[config.mk]
export PLATFORM = asap7
export DESIGN_NAME = tt_um_seq_unsigned_divider
export DESIGN_NICKNAME = d
export VERILOG_FILES = /design/src/rtl/div_pkg.sv /design/src/rtl/div_restore_step.sv /design/src/rtl/tt_um_seq_unsigned_divider.sv
export SDC_FILE = /design/constraint.sdc
export NUM_CORES = 1
export LEC_CHECK = 0
export ABC_AREA = 1
export ABC_CLOCK_PERIOD_IN_PS = 320
export BUFFER_PORTS_ARGS = -buffer_cell BUFx2_ASAP7_75t_R
export CAP_MARGIN = 5
export CORE_MARGIN = 1.2
export CORE_UTILIZATION = 30
export CORNER = BC
export DETAILED_ROUTE_END_ITERATION = 16
export PLACE_DENSITY_LB_ADDON = 0.05
export SYNTH_ARGS = -nofsm -noshare
export SYNTH_HDL_FRONTEND = slang
export SYNTH_SLANG_ARGS = --single-unit
[constraint.sdc]
# times in ps, capacitances in fF
create_clock -name clk -period 320 [get_ports clk]
set_clock_uncertainty 10 [all_clocks]
set_input_delay 48 -clock clk [delete_from_list [all_inputs] [get_ports clk]]
set_output_delay 48 -clock clk [all_outputs]
set_load 1 [all_outputs]
[src/rtl/div_pkg.sv]
// div_pkg: shared FSM state, step-counter sizing and parameter legality for the sequential divider.
package div_pkg;
    typedef enum logic [1:0] {IDLE, RUN, DONE} state_t;
    localparam int MAX_BPC = 2;
    function automatic int cnt_width(input int steps);
        return steps > 1 ? $clog2(steps) : 1;
    endfunction
    function automatic bit params_legal(input int width, input int bpc);
        return width >= 2 && bpc >= 1 && bpc <= MAX_BPC && width % bpc == 0;
    endfunction
endpackage

[src/rtl/div_restore_step.sv]
// div_restore_step: one combinational restoring-division step; shifts the next dividend bit into r.
module div_restore_step
    import div_pkg::*;
#(
    parameter int WIDTH = 8
) (
    input  logic [WIDTH-1:0] r_in,
    input  logic [WIDTH-1:0] q_in,
    input  logic [WIDTH-1:0] divisor,
    output logic [WIDTH-1:0] r_out,
    output logic [WIDTH-1:0] q_out
);
    logic [WIDTH:0] sh;
    logic [WIDTH:0] diff;
    logic           ge;
    always_comb begin
        sh    = {r_in, q_in[WIDTH-1]};
        diff  = sh - {1'b0, divisor};
        ge    = sh >= {1'b0, divisor};
        r_out = ge ? diff[WIDTH-1:0] : sh[WIDTH-1:0];
        q_out = {q_in[WIDTH-2:0], ge};
    end
endmodule

[src/rtl/tt_um_seq_unsigned_divider.sv]
// tt_um_seq_unsigned_divider: iterative restoring unsigned divider with start/done handshake.
module tt_um_seq_unsigned_divider
    import div_pkg::*;
#(
    parameter int WIDTH          = 8,
    parameter int BITS_PER_CYCLE = 1
) (
    input  logic             clk,
    input  logic             rst_n,
    input  logic             start,
    input  logic [WIDTH-1:0] dividend,
    input  logic [WIDTH-1:0] divisor,
    output logic             busy,
    output logic             done,
    output logic [WIDTH-1:0] quotient,
    output logic [WIDTH-1:0] remainder,
    output logic             div_by_zero
);
    localparam int             N    = WIDTH / BITS_PER_CYCLE;
    localparam int             CW   = cnt_width(N);
    localparam logic [CW-1:0]  LAST = CW'(N - 1);

    if (!params_legal(WIDTH, BITS_PER_CYCLE)) begin : g_bad_params
        $error("tt_um_seq_unsigned_divider: illegal WIDTH/BITS_PER_CYCLE");
    end

    state_t           state;
    logic [CW-1:0]    cnt;
    logic [WIDTH-1:0] part_rem, work_q, dvsr;
    logic [WIDTH-1:0] r1, q1, r_nxt, q_nxt;

    // work_q starts as the dividend; quotient bits fill in from the LSB as dividend bits leave the MSB
    div_restore_step #(.WIDTH(WIDTH)) u_step0 (
        .r_in(part_rem), .q_in(work_q), .divisor(dvsr), .r_out(r1), .q_out(q1)
    );
    if (BITS_PER_CYCLE == 2) begin : g_second
        div_restore_step #(.WIDTH(WIDTH)) u_step1 (
            .r_in(r1), .q_in(q1), .divisor(dvsr), .r_out(r_nxt), .q_out(q_nxt)
        );
    end else begin : g_single
        assign r_nxt = r1;
        assign q_nxt = q1;
    end

    always_ff @(posedge clk or negedge rst_n) begin
        if (!rst_n) begin
            state       <= IDLE;
            cnt         <= '0;
            part_rem    <= '0;
            work_q      <= '0;
            dvsr        <= '0;
            busy        <= 1'b0;
            done        <= 1'b0;
            quotient    <= '0;
            remainder   <= '0;
            div_by_zero <= 1'b0;
        end else begin
            done <= 1'b0;
            if (state == RUN) begin
                part_rem <= r_nxt;
                work_q   <= q_nxt;
                cnt      <= cnt + 1'b1;
                if (cnt == LAST) begin
                    state       <= DONE;
                    busy        <= 1'b0;
                    done        <= 1'b1;
                    quotient    <= q_nxt;
                    remainder   <= r_nxt;
                    div_by_zero <= 1'b0;
                end
            end else if (start) begin
                if (divisor == '0) begin
                    state       <= DONE;
                    done        <= 1'b1;
                    quotient    <= '1;
                    remainder   <= '1;
                    div_by_zero <= 1'b1;
                end else begin
                    state    <= RUN;
                    busy     <= 1'b1;
                    cnt      <= '0;
                    part_rem <= '0;
                    work_q   <= dividend;
                    dvsr     <= divisor;
                end
            end else begin
                state <= IDLE;
            end
        end
    end
endmodule

==> flow_results.xml, run 1 <==
<?xml version="1.0" encoding="UTF-8"?>
<metrics>
  <group name="outcome">
    <metric name="run_status" unit="">completed</metric>
  </group>
  <group name="finish">
    <metric name="fin_util" unit="%">36.26</metric>
    <metric name="drive_gt1_share" unit="%">20.31</metric>
    <metric name="finalNetCount" unit="">404</metric>
    <metric name="antenna-diode-count" unit="">0</metric>
    <metric name="final_cell_area" unit="µm²">49.79</metric>
    <metric name="filler_cell_count" unit="">709</metric>
    <metric name="area_growth" unit="%">17.68</metric>
  </group>
  <group name="timing">
    <metric name="max_slew_violation_count" unit="">0</metric>
    <metric name="worst_slew_pin_slew" unit="ps">178.8</metric>
    <metric name="fin_crit_sh" unit="%">79.05</metric>
    <metric name="fmaxAchievable" unit="GHz">3.953</metric>
    <metric name="report.final.hold_viol_count" unit="">0</metric>
    <metric name="setup_viol" unit="">0</metric>
    <metric name="final_total_negative_setup_slack" unit="ps">0</metric>
    <metric name="grt_setup_unrepaired" unit="">false</metric>
    <metric name="slew_headroom" unit="%">44.12</metric>
    <metric name="finalWorstPathRequiredPeriod" unit="ps">253.0</metric>
  </group>
  <group name="worst_setup_path">
    <metric name="crit_required" unit="ps">341</metric>
    <metric name="cp_slowest_cell" unit="">DFFASRHQNx1</metric>
    <metric name="timing.critical_path.fanout_max" unit="">10</metric>
    <metric name="critical_path_arrival" unit="ps">274</metric>
    <metric name="largest_stage_delay_on_the_critical_path" unit="ps">67</metric>
    <metric name="timing.critical_path.cells" unit="">INVx1, NOR2x1, AOI21x1, OAI21x1, AOI21x1, OAI21x1, NAND2x1, OAI21x1, OAI21x1</metric>
    <metric name="cp.buffers_inverters" unit="">1</metric>
    <metric name="startpoint_type" unit="">flip-flop</metric>
    <metric name="critical_path.top_delay_family" unit="">compound AO/OA/AOI/OAI gates</metric>
    <metric name="crit_path_class" unit="">reg2reg</metric>
    <metric name="cp_common_cell" unit="">OAI21x1</metric>
    <metric name="worst_setup_path_end_kind" unit="">flip-flop</metric>
  </group>
  <group name="logic_synthesis">
    <metric name="fraction_of_synthesized_cell_area_in_xor_and_xnor_cells" unit="%">5.410</metric>
    <metric name="synth_comb_area_leader" unit="">compound AO/OA/AOI/OAI gates</metric>
    <metric name="synth_compound_area_share" unit="%">22.92</metric>
    <metric name="post_synth_and_or_nand_nor_area_fraction" unit="%">20.23</metric>
    <metric name="ys.flop_type" unit="">DFFASRHQNx1</metric>
    <metric name="mappedNetlistArea" unit="µm²">42.31</metric>
    <metric name="async_flop_share" unit="%">100.0</metric>
    <metric name="syn_inst" unit="">299</metric>
    <metric name="synth_warnings" unit="">1</metric>
    <metric name="share_of_the_yosys_chip_area_belonging_to_registers" unit="%">43.00</metric>
    <metric name="commonest_cells_in_the_netlist" unit="">DFFASRHQNx1, INVx1, NOR2x1, NAND2x1, OAI21x1</metric>
    <metric name="avgSynthCellArea" unit="µm²">0.1415</metric>
    <metric name="cell_taking_the_most_area_after_synthesis" unit="">DFFASRHQNx1</metric>
    <metric name="synthTopCellsByArea" unit="">DFFASRHQNx1, NOR2x1, NAND2x1</metric>
    <metric name="synth.lib_cells_used.distinct" unit="">31</metric>
    <metric name="register_bit_total_from_synthesis" unit="">48</metric>
    <metric name="synth-adder-area-share" unit="%">0.4824</metric>
    <metric name="synth_top_area_share" unit="%">43.00</metric>
  </group>
  <group name="cts">
    <metric name="tritoncts_clock_tree" unit="">built</metric>
    <metric name="cts_resized" unit="">0</metric>
    <metric name="cts-hold-fix-buffers" unit="">0</metric>
    <metric name="root_buffer" unit="">BUFx4</metric>
    <metric name="worstSkewPairLatency" unit="ps">45</metric>
    <metric name="cts_max_path_buffers" unit="">2</metric>
    <metric name="tritoncts.num_buffers" unit="">5</metric>
    <metric name="path_clk_slew" unit="ps">22</metric>
    <metric name="postCtsSetupRepairBufs" unit="">0</metric>
    <metric name="depth_of_the_cts_h_tree" unit="">2</metric>
    <metric name="cts.sinks" unit="">48</metric>
  </group>
  <group name="global_routing">
    <metric name="grt_max_degree" unit="">49</metric>
    <metric name="via_count_of_the_first_global_routing_pass" unit="">2644</metric>
    <metric name="global_route.overflow_total" unit="">0</metric>
    <metric name="grt_pass1_wl" unit="µm">1405</metric>
    <metric name="track_usage" unit="%">5.494</metric>
  </group>
  <group name="floorplanning">
    <metric name="dieWidth" unit="µm">14.28</metric>
    <metric name="core" unit="µm²">137.3</metric>
    <metric name="initial_utilization" unit="%">30.82</metric>
    <metric name="boundaryPins" unit="">38</metric>
    <metric name="dieHeight" unit="µm">14.28</metric>
    <metric name="core.rowCount" unit="">43</metric>
    <metric name="full_die_area" unit="µm²">203.8</metric>
  </group>
  <group name="placed_design">
    <metric name="routability_congestion_estimate" unit="">0.5052</metric>
    <metric name="post_dp_cell_area" unit="µm²">49.00</metric>
    <metric name="port-buffer-count" unit="">37</metric>
    <metric name="dp_hpwl" unit="µm">676.2</metric>
  </group>
  <group name="detailed_routing">
    <metric name="wire_length_per_cell_after_detailed_routing" unit="µm">1.889</metric>
    <metric name="detail_route.wirelength" unit="µm">888</metric>
    <metric name="detailedRoute.firstPassIterationCount" unit="">2</metric>
    <metric name="drtAntennaViolNets" unit="">0</metric>
    <metric name="avgViaCountPerCell" unit="">5.957</metric>
    <metric name="dr_total_vias" unit="">2800</metric>
    <metric name="drc" unit="">0</metric>
    <metric name="initialDrtViolationCount" unit="">46</metric>
  </group>
  <group name="run">
    <metric name="max_cap_violations" unit="">0</metric>
  </group>
  <group name="min_path">
    <metric name="min-delay-path-class" unit="">in2reg</metric>
  </group>
</metrics>
[cell type report]
cell class	instances	area (µm²)	area share [%]
clock buffer	6	0.6853	1.376
clock inverter	1	0.1021	0.2050
inverter	54	2.493	5.007
multi-input combinational	187	20.75	41.67
sequential	48	18.20	36.54
tap	86	2.508	5.037
tie	48	2.100	4.217
timing repair buffer	40	2.960	5.944
[state kept, by name, summed over array words and instances (netlist names)]
signal,count
state,2
quotient,8
work_q,8
busy,1
dvsr,8
done,1
div_by_zero,1
cnt,3
remainder,8
part_rem,8
[stage by stage]
| stage | setup WS, ps | cells | hold WS (ps) |
|---|---|---|---|
| floorplan | 90.11 | 346 | 21.10 |
| global placement | 67.52 | 463 | 28.61 |
| detailed placement | 66.19 | 463 | 28.67 |
| CTS | 64.34 | 470 | 3.419 |
| global route | 54.64 | 470 | 2.755 |
| finish | 67.05 | 470 | 4.488 |
[worst register-to-register path, stage delays in order (launching register included)]
cell         delay [ps]
DFFASRHQNx1          67
INVx1                23
NOR2x1               12
AOI21x1              15
OAI21x1              16
AOI21x1              16
OAI21x1              33
NAND2x1              22
OAI21x1              15
OAI21x1              11
[routing by layer]
metal,up-vias,GRT usage (%),wire [µm]
M1,1060,-,-
M2,1606,11.87,363
M3,102,11.19,447
M4,32,2.018,48
M5,0,1.649,28
M6,0,0,0
M7,-,0,0
[final timing paths]
kind / endpoint / slack, ps / cells after the start / from
setup / recovery: part_rem[4] / 67 / 9 / dvsr[2]
min in group asynchronous: part_rem[5] / 17 / 1 / rst_n
hold reg to reg: quotient[2] / 29 / 1 / quotient[2]
hold / removal: dvsr[4] / 4 / 2 / divisor[4]
setup reg to reg: part_rem[4] / 67 / 9 / dvsr[2]
max in group asynchronous: dvsr[2] / 241 / 1 / rst_n
[cells by family after synthesis]
| logic type | after synthesis |
|---|---|
| buf+inv | 63 |
| simple gates | 92 |
| compound gates | 80 |
| fa+ha+maj | 1 |
| flops | 48 |
| xor+xnor | 14 |
| other cells | 1 |
[placed cells by master (no fill, tap or decap)]
cell type and count:
XOR2x1 2, DFFASRHQNx1 48, AND3x1 2, XOR2x2 9, AOI21x1 19, NAND2x2 1
OA21x2 4, AO221x1 1, AOI221x1 6, AO21x1 14, NAND3x1 1, XNOR2x2 2
INVx2 5, TIEHIx1 48, OR4x1 2, XNOR2x1 1, AND2x4 1, NAND2x1 33
NOR2x1 44, AOI22x1 9, AND2x2 3, BUFx4 5, BUFx2 37, FAx1 1
AO22x1 1, BUFx8 1, OAI21x1 24, AO32x1 2, INVx5 2, INVx1 48
BUFx3 3, NOR2x2 5
Power of run 1 is left out: the tool's default activity adds up to more than one toggle a clock period on the data nets, which glitch-free logic cannot reach.
==> inputs of run 2 (changes only) <==
--- a/config.mk
+++ b/config.mk
@@ -6,7 +6,7 @@
 export NUM_CORES = 1
 export LEC_CHECK = 0
 export ABC_AREA = 1
-export ABC_CLOCK_PERIOD_IN_PS = 320
+export ABC_CLOCK_PERIOD_IN_PS = 205
 export BUFFER_PORTS_ARGS = -buffer_cell BUFx2_ASAP7_75t_R
 export CAP_MARGIN = 5
 export CORE_MARGIN = 1.2
==> constraint.sdc (replaced) <==
# times in ps, capacitances in fF
create_clock -name clk -period 205 [get_ports clk]
set_clock_uncertainty 10 [all_clocks]
set_input_delay 30.75 -clock clk [delete_from_list [all_inputs] [get_ports clk]]
set_output_delay 30.75 -clock clk [all_outputs]
set_load 1 [all_outputs]
==> run 2 against run 1 <==
  * The run now ends with negative setup slack unresolved
  * First-iteration DRC count grew 4.3%
  * Final area grew 20%
  * Worst hold slack lost 0.18 ps
  * Global-route usage grew 0.40 points
  * Non-clock buffer count grew 104
  * Flip-flop and latch count is the same
  * Die area is the same
  * Worst setup slack lost 84 ps
  * Count of clock-buffer cells in the layout grew 1
  * Wire length grew 6.8%
  * Via count grew 13%
  * Largest cell class unchanged
==> flow_results.xml, run 2 (synthesized netlist as in run 1, its figures left out) <==
<?xml version="1.0" encoding="UTF-8"?>
<metrics>
  <group name="outcome">
    <metric name="run_status" unit="">complete, but fails checks</metric>
    <metric name="failing_checks" unit="">negative setup slack</metric>
  </group>
  <group name="detailed_routing">
    <metric name="initialDrtViolationCount" unit="">48</metric>
    <metric name="m2_length" unit="µm">370</metric>
    <metric name="avgViaCountPerCell" unit="">5.490</metric>
    <metric name="route.m3.wl" unit="µm">495</metric>
    <metric name="wire_length_per_cell_after_detailed_routing" unit="µm">1.649</metric>
    <metric name="drc" unit="">0</metric>
    <metric name="detailedRoute.firstPassIterationCount" unit="">3</metric>
    <metric name="detail_route.wirelength" unit="µm">948</metric>
    <metric name="drtAntennaViolNets" unit="">0</metric>
    <metric name="dr_total_vias" unit="">3157</metric>
    <metric name="m4RoutedLength" unit="µm">45</metric>
  </group>
  <group name="worst_setup_path">
    <metric name="largest_stage_delay_on_the_critical_path" unit="ps">55</metric>
    <metric name="startpoint_type" unit="">flip-flop</metric>
    <metric name="crit_required" unit="ps">227</metric>
    <metric name="timing.critical_path.cells" unit="">INVx2, NAND2x1, BUFx3, AOI21x1, AOI21x1, OAI21x1, AOI21x1, BUFx3, OAI21x1, AOI21x1</metric>
    <metric name="worst_setup_path_end_kind" unit="">flip-flop</metric>
    <metric name="critical_path_arrival" unit="ps">244</metric>
    <metric name="crit_path_class" unit="">reg2reg</metric>
    <metric name="timing.critical_path.fanout_max" unit="">6</metric>
    <metric name="cp_slowest_cell" unit="">DFFASRHQNx1</metric>
    <metric name="cp_common_cell" unit="">AOI21x1</metric>
  </group>
  <group name="run">
    <metric name="max_cap_violations" unit="">0</metric>
  </group>
  <group name="placed_design">
    <metric name="port-buffer-count" unit="">37</metric>
    <metric name="dp_hpwl" unit="µm">734.6</metric>
    <metric name="place_ws" unit="ps">-20.50</metric>
    <metric name="routability_congestion_estimate" unit="">0.5075</metric>
  </group>
  <group name="global_routing">
    <metric name="grt_max_degree" unit="">30</metric>
    <metric name="global_route.overflow_total" unit="">0</metric>
    <metric name="track_usage" unit="%">5.890</metric>
    <metric name="via_count_of_the_first_global_routing_pass" unit="">3100</metric>
    <metric name="grt_pass1_wl" unit="µm">1536</metric>
  </group>
  <group name="cts">
    <metric name="tritoncts.num_buffers" unit="">5</metric>
    <metric name="path_clk_slew" unit="ps">22</metric>
    <metric name="tritoncts_clock_tree" unit="">built</metric>
    <metric name="cts_max_path_buffers" unit="">2</metric>
    <metric name="depth_of_the_cts_h_tree" unit="">2</metric>
    <metric name="root_buffer" unit="">BUFx4</metric>
    <metric name="cts.sinks" unit="">48</metric>
    <metric name="worstSkewPairLatency" unit="ps">45</metric>
  </group>
  <group name="timing">
    <metric name="grt_setup_unrepaired" unit="">true</metric>
    <metric name="report.final.hold_viol_count" unit="">0</metric>
    <metric name="max_slew_violation_count" unit="">0</metric>
    <metric name="worst_slew_pin_slew" unit="ps">74.82</metric>
    <metric name="fin_crit_sh" unit="%">108.3</metric>
    <metric name="final.hold.worst_slack" unit="ps">4.308</metric>
    <metric name="setup_viol" unit="">17</metric>
    <metric name="slew_headroom" unit="%">76.62</metric>
    <metric name="fmaxAchievable" unit="GHz">4.506</metric>
    <metric name="finalWorstPathRequiredPeriod" unit="ps">221.9</metric>
    <metric name="postLayoutSetupSlackWorst" unit="ps">-16.94</metric>
  </group>
  <group name="floorplanning">
    <metric name="initial_utilization" unit="%">30.82</metric>
    <metric name="dieWidth" unit="µm">14.28</metric>
    <metric name="dieHeight" unit="µm">14.28</metric>
    <metric name="full_die_area" unit="µm²">203.8</metric>
    <metric name="boundaryPins" unit="">38</metric>
    <metric name="core" unit="µm²">137.3</metric>
    <metric name="core.rowCount" unit="">43</metric>
  </group>
  <group name="finish">
    <metric name="antenna-diode-count" unit="">0</metric>
    <metric name="layout_commonest_cell" unit="">BUFx2</metric>
    <metric name="drive_gt1_share" unit="%">39.88</metric>
    <metric name="finalNetCount" unit="">508</metric>
    <metric name="filler_cell_count" unit="">768</metric>
    <metric name="mostFrequentLayoutCells" unit="">BUFx2, BUFx3, DFFASRHQNx1, TIEHIx1, INVx1</metric>
    <metric name="area_growth" unit="%">41.28</metric>
  </group>
  <group name="min_path">
    <metric name="min-delay-path-class" unit="">in2reg</metric>
  </group>
</metrics>
## run 2: cell count changes in the layout (fill, tap and decap cells not counted), sizes merged
cell / change
BUF: +105
## run 2: worst max-delay path: cells and delay by family, from the launching register on
family | cells | cell delay [ps]
simple gates | 1 | 15
compound gates | 6 | 81
flops | 1 | 55
buf+inv | 3 | 47
## run 2: what timing repair did
| item | 4_1_cts | 5_1_grt |
|---|---|---|
| setup endpoints to repair | 18 | 18 |
| setup buffers | 3 | 10 |
| hold buffers | 34 | 1 |
| hold endpoints to repair | 36 | 1 |
| gates resized for setup | 3 | 10 |
| pin swaps | 12 | 20 |
## run 2: path summary, 6_finish.rpt
kind / from / end / slack [ps] / cells after the start
worst min-delay path: start / div_by_zero / 4 / 3
worst min register to register: quotient[2] / quotient[2] / 29 / 1
worst max register to register: part_rem[5] / remainder[6] / -17 / 10
worst max-delay path: part_rem[5] / remainder[6] / -17 / 10
min in group asynchronous: rst_n / work_q[0] / 10 / 4
max in group asynchronous: rst_n / dvsr[6] / 145 / 4
## run 2: per-layer routing
| metal | vias to the layer above | GRT usage (%) | share of wire [%] |
|---|---|---|---|
| M7 | - | 0 | 0 |
| M5 | 0 | 2.006 | 3.9 |
| M2 | 1761 | 12.43 | 39 |
| M3 | 92 | 12.35 | 52 |
| M1 | 1269 | - | - |
| M6 | 0 | 0 | 0 |
| M4 | 35 | 1.789 | 4.7 |
## run 2: layout make-up
type                            instances  area (µm²)  share of cell area, %
Clock buffer                            7      0.9185                  1.537
Tap cell                               86       2.508                  4.195
Multi-Input combinational cell        187       21.21                  35.49
Tie cell                               48       2.100                  3.512
Timing Repair Buffer                  144       12.19                  20.39
Inverter                               54       2.552                  4.268
Clock inverter                          1      0.1021                 0.1707
Sequential cell                        48       18.20                  30.44
## run 2: through the flow
| step | utilization (%) | TNS (ps) | area, µm² | std cells |
|---|---|---|---|---|
| after detailed placement | 39.60 | -270.8 | 54.37 | 520 |
| after global placement | 39.60 | -257.2 | 54.37 | 520 |
| final | 43.54 | -245.7 | 59.78 | 575 |
| after global routing | 43.54 | -392.9 | 59.78 | 575 |
| after floorplan | - | -286.9 | 44.40 | 346 |
| after CTS | 42.44 | -295.1 | 58.28 | 564 |
Power of run 2 is left out for the same reason.
